<file path="src/rtl/mem_port_arbiter.sv">
`default_nettype none
// ============================================================================
// Module   : mem_port_arbiter
// Brief    : Round-robin arbiter sharing one single-ported memory between the
//            instruction-fetch and load/store request ports.
//            Optional watchdog abort enabled by defining MEM_ARB_TIMEOUT_EN.
// Revision : 1.0 - initial release
// ============================================================================
module mem_port_arbiter #(
    parameter int ADDR_W  = 32,
    parameter int DATA_W  = 32,
    parameter int TIMEOUT = 15
) (
    input  logic                  clk,
    input  logic                  rst_n,
    input  logic                  if_req,
    input  logic [ADDR_W-1:0]     if_addr,
    output logic                  if_gnt,
    output logic                  if_rvalid,
    output logic [DATA_W-1:0]     if_rdata,
    input  logic                  d_req,
    input  logic                  d_we,
    input  logic [ADDR_W-1:0]     d_addr,
    input  logic [DATA_W-1:0]     d_wdata,
    input  logic [DATA_W/8-1:0]   d_be,
    output logic                  d_gnt,
    output logic                  d_rvalid,
    output logic [DATA_W-1:0]     d_rdata,
    output logic                  mem_req,
    output logic                  mem_we,
    output logic [ADDR_W-1:0]     mem_addr,
    output logic [DATA_W-1:0]     mem_wdata,
    output logic [DATA_W/8-1:0]   mem_be,
    input  logic                  mem_ready,
    input  logic [DATA_W-1:0]     mem_rdata,
    output logic                  err
);

    localparam int         c_BE_W    = DATA_W / 8;
    localparam logic [1:0] c_IDLE    = 2'd0;
    localparam logic [1:0] c_BUSY_IF = 2'd1;
    localparam logic [1:0] c_BUSY_D  = 2'd2;
    localparam logic       c_OWN_IF  = 1'b0;
    localparam logic       c_OWN_D   = 1'b1;

    logic [1:0]        r_state;
    logic              r_last_owner;
    logic              r_mem_req;
    logic              r_mem_we;
    logic [ADDR_W-1:0] r_mem_addr;
    logic [DATA_W-1:0] r_mem_wdata;
    logic [c_BE_W-1:0] r_mem_be;
    logic              r_if_rvalid;
    logic              r_d_rvalid;
    logic [DATA_W-1:0] r_if_rdata;
    logic [DATA_W-1:0] r_d_rdata;

    logic w_idle;
    logic w_busy;
    logic w_if_gnt;
    logic w_d_gnt;
    logic w_timeout;

    assign w_idle = (r_state == c_IDLE);
    assign w_busy = (r_state == c_BUSY_IF) || (r_state == c_BUSY_D);

    // Grants are gated by rst_n so nothing is offered while reset is asserted.
    assign w_if_gnt = rst_n && w_idle && if_req && (!d_req || (r_last_owner == c_OWN_D));
    assign w_d_gnt  = rst_n && w_idle && d_req  && (!if_req || (r_last_owner == c_OWN_IF));

`ifdef MEM_ARB_TIMEOUT_EN
    localparam logic [7:0] c_TIMEOUT_LAST = 8'(TIMEOUT - 1);

    logic [7:0] r_cnt;
    logic       r_err;

    // Abort fires on the cycle the counter would reach TIMEOUT; mem_ready wins.
    assign w_timeout = w_busy && !mem_ready && (r_cnt == c_TIMEOUT_LAST);

    always_ff @(posedge clk) begin
        if (!rst_n) begin
            r_cnt <= 8'd0;
            r_err <= 1'b0;
        end else begin
            r_err <= w_timeout;
            if (w_if_gnt || w_d_gnt)
                r_cnt <= 8'd0;
            else if (w_busy && !mem_ready)
                r_cnt <= r_cnt + 8'd1;
        end
    end

    assign err = r_err;
`else
    assign w_timeout = 1'b0;
    assign err       = 1'b0;
`endif

    always_ff @(posedge clk) begin
        if (!rst_n) begin
            r_state      <= c_IDLE;
            r_last_owner <= c_OWN_IF;
            r_mem_req    <= 1'b0;
            r_mem_we     <= 1'b0;
            r_mem_addr   <= '0;
            r_mem_wdata  <= '0;
            r_mem_be     <= '0;
            r_if_rvalid  <= 1'b0;
            r_d_rvalid   <= 1'b0;
            r_if_rdata   <= '0;
            r_d_rdata    <= '0;
        end else begin
            r_if_rvalid <= 1'b0;
            r_d_rvalid  <= 1'b0;
            case (r_state)
                c_IDLE: begin
                    if (w_if_gnt) begin
                        r_state      <= c_BUSY_IF;
                        r_last_owner <= c_OWN_IF;
                        r_mem_req    <= 1'b1;
                        r_mem_we     <= 1'b0;
                        r_mem_addr   <= if_addr;
                        r_mem_wdata  <= '0;
                        r_mem_be     <= '1;
                    end else if (w_d_gnt) begin
                        r_state      <= c_BUSY_D;
                        r_last_owner <= c_OWN_D;
                        r_mem_req    <= 1'b1;
                        r_mem_we     <= d_we;
                        r_mem_addr   <= d_addr;
                        r_mem_wdata  <= d_wdata;
                        r_mem_be     <= d_be;
                    end
                end
                c_BUSY_IF, c_BUSY_D: begin
                    if (mem_ready || w_timeout) begin
                        r_state     <= c_IDLE;
                        r_mem_req   <= 1'b0;
                        r_mem_we    <= 1'b0;
                        r_mem_addr  <= '0;
                        r_mem_wdata <= '0;
                        r_mem_be    <= '0;
                        if (r_state == c_BUSY_IF) begin
                            r_if_rvalid <= 1'b1;
                            r_if_rdata  <= mem_ready ? mem_rdata : '0;
                        end else begin
                            r_d_rvalid <= 1'b1;
                            // Stores leave the load-data register untouched.
                            if (!r_mem_we)
                                r_d_rdata <= mem_ready ? mem_rdata : '0;
                        end
                    end
                end
                default: r_state <= c_IDLE;
            endcase
        end
    end

    assign if_gnt    = w_if_gnt;
    assign d_gnt     = w_d_gnt;
    assign if_rvalid = r_if_rvalid;
    assign if_rdata  = r_if_rdata;
    assign d_rvalid  = r_d_rvalid;
    assign d_rdata   = r_d_rdata;
    assign mem_req   = r_mem_req;
    assign mem_we    = r_mem_we;
    assign mem_addr  = r_mem_addr;
    assign mem_wdata = r_mem_wdata;
    assign mem_be    = r_mem_be;

endmodule
`default_nettype wire

</file>
<file path="config.mk">
export PLATFORM = ihp-sg13g2
export DESIGN_NAME = mem_port_arbiter
export DESIGN_NICKNAME = d
export VERILOG_FILES = /design/src/rtl/mem_port_arbiter.sv
export SDC_FILE = /design/constraint.sdc
export NUM_CORES = 1
export LEC_CHECK = 0
export BUFFER_PORTS_ARGS = -buffer_cell sg13g2_buf_2
export CORE_MARGIN = 22
export CORE_UTILIZATION = 30
export DETAILED_ROUTE_END_ITERATION = 12
export HOLD_SLACK_MARGIN = 0.05
export PLACE_DENSITY = 0.65
export SYNTH_ARGS = -nofsm -noshare
export SYNTH_HDL_FRONTEND = slang
export SYNTH_SLANG_ARGS = --single-unit
</file>
<file path="constraint.sdc">
create_clock -name clk -period 2 [get_ports clk]
set_input_delay 0.2 -clock clk [delete_from_list [all_inputs] [get_ports clk]]
set_output_delay 0.2 -clock clk [all_outputs]
set_load 0.01 [all_outputs]
</file>
==> metrics, run 1 <==
Hold Startpoint=d_wdata[0]; wire length of the first global-routing pass=46.9 mm; power density over cell area=roughly 460 nW/um2; part of the total power dissipated in the clock network=42.3%; Critical R2R Launch=r_state[0]$_SDFFE_PN0P_; distinct cell type count after synthesis=28; cell chain of the critical path=nor2_1 > and4_1 > buf_1 > buf_2; per-cell routed wire length=roughly 28 um; final RePlAce weighted congestion=about 0.6; register share of total power=between 40% and 50%; die width=roughly 240 um; area added between synthesis and finish=49.6%; Synthesis Warnings=1; Residual DRC=0; Clock Tree Root=buf_8; max-slew violations=0; critical path startpoint category=register; Psw=around 0.0014 W; worst-margin pin slew=just under 0.5 ns; count of TritonRoute iterations in the first routing pass=4; number of routed nets with antenna violations=0; final clock period utilization by the worst path=about four fifths; violated checks=max-fanout violations; Max-Cap Viols=0; unrepaired setup endpoints after global routing=no; GR Util All Layers=under 10%; layout net count=approximately 1300; clock latency reported for the late side of the worst-skew pair=about 0.37 ns; number of buffers between clock root and the deepest sink=3; pin count of the biggest net entering global routing=17; WS Path Type=register to output port; sequential share of the synthesized area=between 50% and 60%; Placeable Area=a little under 40000 um2; fmax=just over 600 MHz; Multi-input gate area=~4000 um2; Int Power=between 0.006 and 0.007 W; H-tree depth reported by CTS=5; max-fanout violation count=1; number of fill cells=between 2000 and 2500; number of cells on the worst reg-to-reg path=7; number of clock sinks seen by CTS=approximately 140; mean area per synthesized cell=19.8 um2; number of top-level pins=about 280; Reg2Reg Setup Slack=between 0.5 and 0.6 ns; total congestion overflow=0; endpoint of the most critical register-to-register path=if_rdata[6]$_SDFFE_PN0P_; post-route clock skew=~0.0086 ns; antenna diode count=0; pre-CTS setup slack=around 0.54 ns; setup violation total in the final timing report=0; CP max stage delay=around 0.33 ns; violation count after the first detailed-route iteration=259; Max rail drop VDD=between 7 and 8 mV; clock tree from TritonCTS=done; cell class contributing the biggest share of worst-path delay=simple AND/OR/NAND/NOR gates; data required time of the worst path=between 1.5 and 2 ns; total clock buffers created by CTS=49; worst min-delay path class=input port to register; Detail Placement HPWL=between 20 and 30 mm; worst setup margin=about 0.38 ns; Worst EP arrival=1.42 ns; end point of the most critical hold path=mem_wdata[0]$_SDFFE_PN0P_; proportion of layout cells with a drive suffix above 1=a little under 30%; part of the total power dissipated in combinational logic=just over 8%; kind of end point of the critical path=output port; worst-path maximum fanout=8; launching instance or port of the critical path=r_state[1]$_SDFFE_PN0P_; DIE AREA=58400 um2; clock-pin slew of the registers on the worst-case setup and hold paths=around 0.03 ns; share of total power consumed by net switching=17.4%; initial core utilization=a little under a third; Critical-path top delay cell=and4_1; Buf+Inv Stages, Crit Path=2; gate count after technology mapping=slightly below 600; hold-critical path depth=3; die boundary height=242 um; Mapped Area=between 10000 and 15000 um2; Final Routed Wirelength=~32 mm; status=complete, but fails checks; number of tap cells inserted=0; number of port buffers=275; min Tclk post-route=1.62 ns; Total Neg Setup Slack=0 ns; Placement Rows=52; static leakage=1460 nW; number of failing hold endpoints at the final stage=0; tightest slew margin relative to the limit=about four fifths; Reg area=just under 7000 um2; via count of the first global-routing pass=around 6400; mean number of vias per cell=between 5 and 6; number of antenna violations at the first check in global routing=0; total via count after detailed routing=5832; total of flip-flops plus latches after synthesis=around 140
==> worst max path at each step <==
stage	to	slack (ns)	cells after the start
6_report	d_gnt	0.38	4
5_1_grt	d_gnt	0.22	4
4_1_cts	d_gnt	0.32	4
3_5_place_dp	mem_addr[3]$_SDFFE_PN0P_	0.54	9
3_3_place_gp	mem_addr[31]$_SDFFE_PN0P_	0.59	9
2_1_floorplan	mem_we$_SDFFE_PN0P_	0.96	7
==> cell families after synthesis <==
kind of cell	synth area share, %
AND/OR/NAND/NOR	13.5
AO/OA/AOI/OAI	15.8
flip-flops	58.1
buffers and inverters	7.57
multiplexers	4.95
other	0.124
==> metal layers <==
layer	global-route usage, %	routed length (um)	vias to the layer above
Metal1	-	-	3120
Metal2	16.5	15800	2639
Metal3	12.3	15400	73
Metal4	0.142	575	0
Metal5	0	0	-
==> through the flow <==
stage          std cells  hold slack [ns]  utilization, %  cell area (um2)  total power [W]
2_1_floorplan        731            0.300               -            12700          0.00435
3_3_place_gp        1024            0.287            38.5            14900          0.00459
3_5_place_dp        1024            0.293            38.5            14900          0.00460
4_1_cts             1148           0.0572            45.2            17500          0.00812
5_1_grt             1148           0.0525            45.2            17500          0.00833
6_report            1148           0.0761            45.2            17500          0.00806
==> synth_stat cells <==
master	n	area share, %
nor2_2	1	0.093
a21oi_1	70	5.4
nand2_1	38	2.4
nand3b_1	1	0.11
a221oi_1	1	0.12
a21o_1	70	7.6
nor2b_1	2	0.15
nand4_1	1	0.093
inv_2	1	0.062
tielo	1	0.062
o21ai_1	33	2.6
tiehi	1	0.062
nand3_1	64	5.0
and4_1	1	0.12
buf_16	8	3.1
inv_1	8	0.37
nand2b_1	1	0.077
dfrbpq_1	139	58
or3_1	1	0.11
nor4_1	1	0.093
mux2_1	32	5.0
and2_1	65	5.0
buf_8	4	0.80
a22oi_1	1	0.093
buf_4	7	0.87
buf_2	9	0.70
buf_1	27	1.7
nor2_1	5	0.31
==> power groups by stage <==
stage,combinational (W),sequential (W),clock (W)
floorplan,0.000312,0.00404,0
global placement,0.000570,0.00402,0
detailed placement,0.000574,0.00402,0
CTS,0.000655,0.00399,0.00347
global route,0.000722,0.00400,0.00361
finish,0.000657,0.00399,0.00341
==> final cells by class <==
type                    instances  share of cell area (%)
inverters                       9                   0.290
clock buffers                  49                    8.58
clock inverters                11                   0.341
multi-input cells             388                    22.9
flip-flops and latches        139                    38.8
tie cells                     140                    5.79
repair buffers                412                    23.3
==> worst reg2reg max path: stages, from the launching register on <==
cell and delay, ns:
dfrbpq_1 0.20, nor2b_1 0.22, buf_1 0.17, buf_2 0.14
buf_1 0.16, buf_1 0.20, nand3_1 0.12, a21oi_1 0.08
==> flip-flops by register name (all words and copies together) (netlist names) <==
name          count
mem_be            4
d_rvalid          1
if_rdata         32
mem_addr         32
r_state           2
mem_we            1
mem_req           1
d_rdata          32
r_last_owner      1
mem_wdata        32
if_rvalid         1
==> cell usage in the layout (no fill, tap or decap), types with 2 or more instances in the layout <==
master,netlist,final
nand2_1,38,38
buf_8,4,33
inv_1,8,19
tiehi,1,139
a21oi_1,70,70
and2_1,65,65
nand3_1,64,64
nor2_1,5,5
buf_1,27,65
nor2b_1,2,2
o21ai_1,33,33
dfrbpq_1,139,139
mux2_1,32,32
buf_16,8,16
dlygate4sd3_1,0,64
buf_2,9,283
a21o_1,70,70
==> repair_timing <==
action	CTS	global route
endpoints found under the setup margin	0	0
hold buffers	64	0
setup buffers	0	0
gates resized for setup	0	0
hold endpoints to repair	64	0
Power figures use the tool's default switching activity.
==> run 2, diff against run 1 <==
--- a/config.mk
+++ b/config.mk
@@ -10,7 +10,7 @@
 export CORE_UTILIZATION = 30
 export DETAILED_ROUTE_END_ITERATION = 12
 export HOLD_SLACK_MARGIN = 0.05
-export PLACE_DENSITY = 0.65
+export PLACE_DENSITY = 0.67
 export SYNTH_ARGS = -nofsm -noshare
 export SYNTH_HDL_FRONTEND = slang
 export SYNTH_SLANG_ARGS = --single-unit
==> constraint.sdc (replaced) <==
create_clock -name clk -period 1.4 [get_ports clk]
set_input_delay 0.14 -clock clk [delete_from_list [all_inputs] [get_ports clk]]
set_output_delay 0.14 -clock clk [all_outputs]
set_load 0.01 [all_outputs]
==> run 2 against run 1 <==
  * The flow still finishes with violations (max-fanout violations)
  * Power rose by 45%
  * Core utilization rose by 3.4 points
  * Combinational power rose by 66%
  * Clock skew fell by 0.0018 ns
  * Highest routed layer is now Metal5
==> metrics, run 2 (synthesis results as in run 1) <==
total length of routed Metal3 wires=15.4 mm (-0.11%); kind of end point of the critical path=output port; cell chain of the critical path=nor2_1 > and4_2 > buf_4 > buf_2; min Tclk post-route=1.28 ns; number of cells on the critical path=4 (unchanged); pre-CTS setup slack=0.120 ns (-0.425 ns); number of failing hold endpoints at the final stage=0 (unchanged); worst min-delay path class=input port to register; die boundary height=242 um (unchanged); Placeable Area=38800 um2 (unchanged); part of the total power dissipated in the clock network=41.9% (-0.4 points); total congestion overflow=0 (unchanged); sum of Metal4 wire segment lengths after detailed routing=1.69 mm (+190%); number of tap cells inserted=0 (unchanged); Critical-path top delay cell=and4_2; worst-margin pin slew=0.307 ns (-0.179 ns); die width=242 um (unchanged); area added between synthesis and finish=60.7%; tightest slew margin relative to the limit=87.8% (+7.1 points); worst setup margin=0.121 ns (-0.257 ns); violation count after the first detailed-route iteration=419 (+62%); number of clock sinks seen by CTS=139 (unchanged); violated checks=max-fanout violations; final RePlAce weighted congestion=0.591 (-1.1%); hold-critical path depth=4 (+1); mean number of vias per cell=5.18 (+2.0%); critical path startpoint category=register; max-fanout violation count=1 (unchanged); Worst EP arrival=1.14 ns (-0.28 ns); commonest non-fill, non-tap cells in the layout=buf_2 (285), dfrbpq_1 (139), tiehi (139); via count of the first global-routing pass=6792 (+6.3%); layout net count=1360 (+6.5%); post-route clock skew=0.00682 ns (-0.00181 ns); setup violation total in the final timing report=0 (unchanged); number of buffers between clock root and the deepest sink=3 (unchanged); Residual DRC=0 (unchanged); data required time of the worst path=1.26 ns (-0.54 ns); pin count of the biggest net entering global routing=17 (unchanged); initial core utilization=30.2% (unchanged); antenna diode count=0 (unchanged); number of routed nets with antenna violations=0 (unchanged); WS Path Type=register to output port; final clock period utilization by the worst path=91.4%; Detail Placement HPWL=24.9 mm (-0.70%); Placement Rows=52 (unchanged); worst-path maximum fanout=8 (unchanged); number of port buffers=275 (unchanged); unrepaired setup endpoints after global routing=no; DIE AREA=58400 um2 (unchanged); fmax=between 700 and 800 MHz; Final Routed Wirelength=35.0 mm (+9.9%); Clock Tree Root=buf_8; per-cell routed wire length=28.4 um (+2.5%); Max-Cap Viols=0 (unchanged); number of top-level pins=277 (unchanged); post-placement cell count=1034 (+0.98%); number of cells on the worst reg-to-reg path=7 (unchanged); wire length of the first global-routing pass=51.2 mm (+9.3%); leading cell type in the layout, fill and taps excluded=buf_2; H-tree depth reported by CTS=5 (unchanged); clock latency reported for the late side of the worst-skew pair=0.37 ns (about the same); Total Neg Setup Slack=0 ns (unchanged); Buf+Inv Stages, Crit Path=2 (unchanged); share of total power consumed by net switching=17.6% (+0.24 points); number of antenna violations at the first check in global routing=0 (unchanged); total clock buffers created by CTS=49 (unchanged); total via count after detailed routing=6379 (+9.4%); power density over cell area=621 nW/um2 (+35%); Post-Route Hold Slack=0.0714 ns (-0.00472 ns); register share of total power=48.8% (-0.7 points); static leakage=1420 nW (-2.9%); max-slew violations=0 (unchanged); GR Util All Layers=7.88% (+0.75 points); clock tree from TritonCTS=done; clock-pin slew of the registers on the worst-case setup and hold paths=0.03 ns (about the same); count of TritonRoute iterations in the first routing pass=4 (unchanged); Metal2 routed wirelength after detailed routing=17.9 mm (+13%); Max rail drop VDD=11.1 mV (+48%); proportion of layout cells with a drive suffix above 1=28.1% (-0.99 points); number of fill cells=2133 (-6.4%); cell class contributing the biggest share of worst-path delay=simple AND/OR/NAND/NOR gates; Psw=0.00206 W (+47%); status=complete, but fails checks; CP max stage delay=0.24 ns (-0.09 ns); Int Power=0.00963 W (+45%); part of the total power dissipated in combinational logic=9.4% (+1.3 points); non-filler instance count after layout=1231 (+7.2%)
-- run 2: changes by cell type in the layout (fill, tap and decap cells not counted) --
cell,previous run,this run
buf_8,33,34
and4_1,1,0
buf_1,65,68
dlygate4sd3_1,64,133
buf_4,0,8
buf_2,283,285
and4_2,0,1
-- run 2: through the flow --
step	total power, W	util (%)	area [um2]
floorplan	0.00622	-	12700
global placement	0.00657	38.9	15100
detailed placement	0.00658	38.9	15100
CTS	0.0118	48.5	18800
global route	0.0121	48.6	18800
finish	0.0117	48.6	18800
-- run 2: worst min-delay path: cells and delay by family --
| kind | cells | cell delay (ns) |
|---|---|---|
| AOI/OAI and AO/OA | 3 | 0.20 |
| buffers and inverters | 1 | 0.06 |
-- run 2: worst paths after layout --
| kind | from | to | slack (ns) |
|---|---|---|---|
| setup / recovery | r_state[0]$_SDFFE_PN0P_ | d_gnt | 0.12 |
| hold / removal | d_addr[0] | mem_addr[0]$_SDFFE_PN0P_ | 0.07 |
| setup reg to reg | r_state[0]$_SDFFE_PN0P_ | mem_addr[1]$_SDFFE_PN0P_ | 0.18 |
| hold reg to reg | if_rdata[3]$_SDFFE_PN0P_ | if_rdata[3]$_SDFFE_PN0P_ | 0.30 |
-- run 2: power groups by stage --
stage	registers, W	clock network (W)	logic [W]
detailed placement	0.00575	0	0.000832
floorplan	0.00577	0	0.000446
finish	0.00570	0.00490	0.00109
global route	0.00572	0.00519	0.00119
global placement	0.00574	0	0.000827
CTS	0.00570	0.00498	0.00107
-- run 2: area by class of cell --
| class | count | area (um2) | area share (%) |
|---|---|---|---|
| Clock buffer | 49 | 1500 | 7.98 |
| Clock inverter | 11 | 59.9 | 0.318 |
| Inverter | 9 | 50.8 | 0.270 |
| Multi-Input combinational cell | 388 | 4010 | 21.3 |
| Sequential cell | 139 | 6810 | 36.1 |
| Tie cell | 140 | 1020 | 5.39 |
| Timing Repair Buffer | 495 | 5390 | 28.6 |
-- run 2: what timing repair did --
item	in CTS	in global routing
setup buffers	2	2
hold buffers	133	0
setup endpoints to repair	2	1
pin swaps	1	1
endpoints found under the hold margin	136	0
gates resized for setup	2	1
-- run 2: per-layer routing --
layer | share of wire, % | GRT usage (%) | up-vias
Metal5 | 0.031 | 0 | -
Metal4 | 4.8 | 0.810 | 3
Metal3 | 44 | 12.4 | 218
Metal2 | 51 | 19.1 | 2879
Metal1 | - | - | 3279
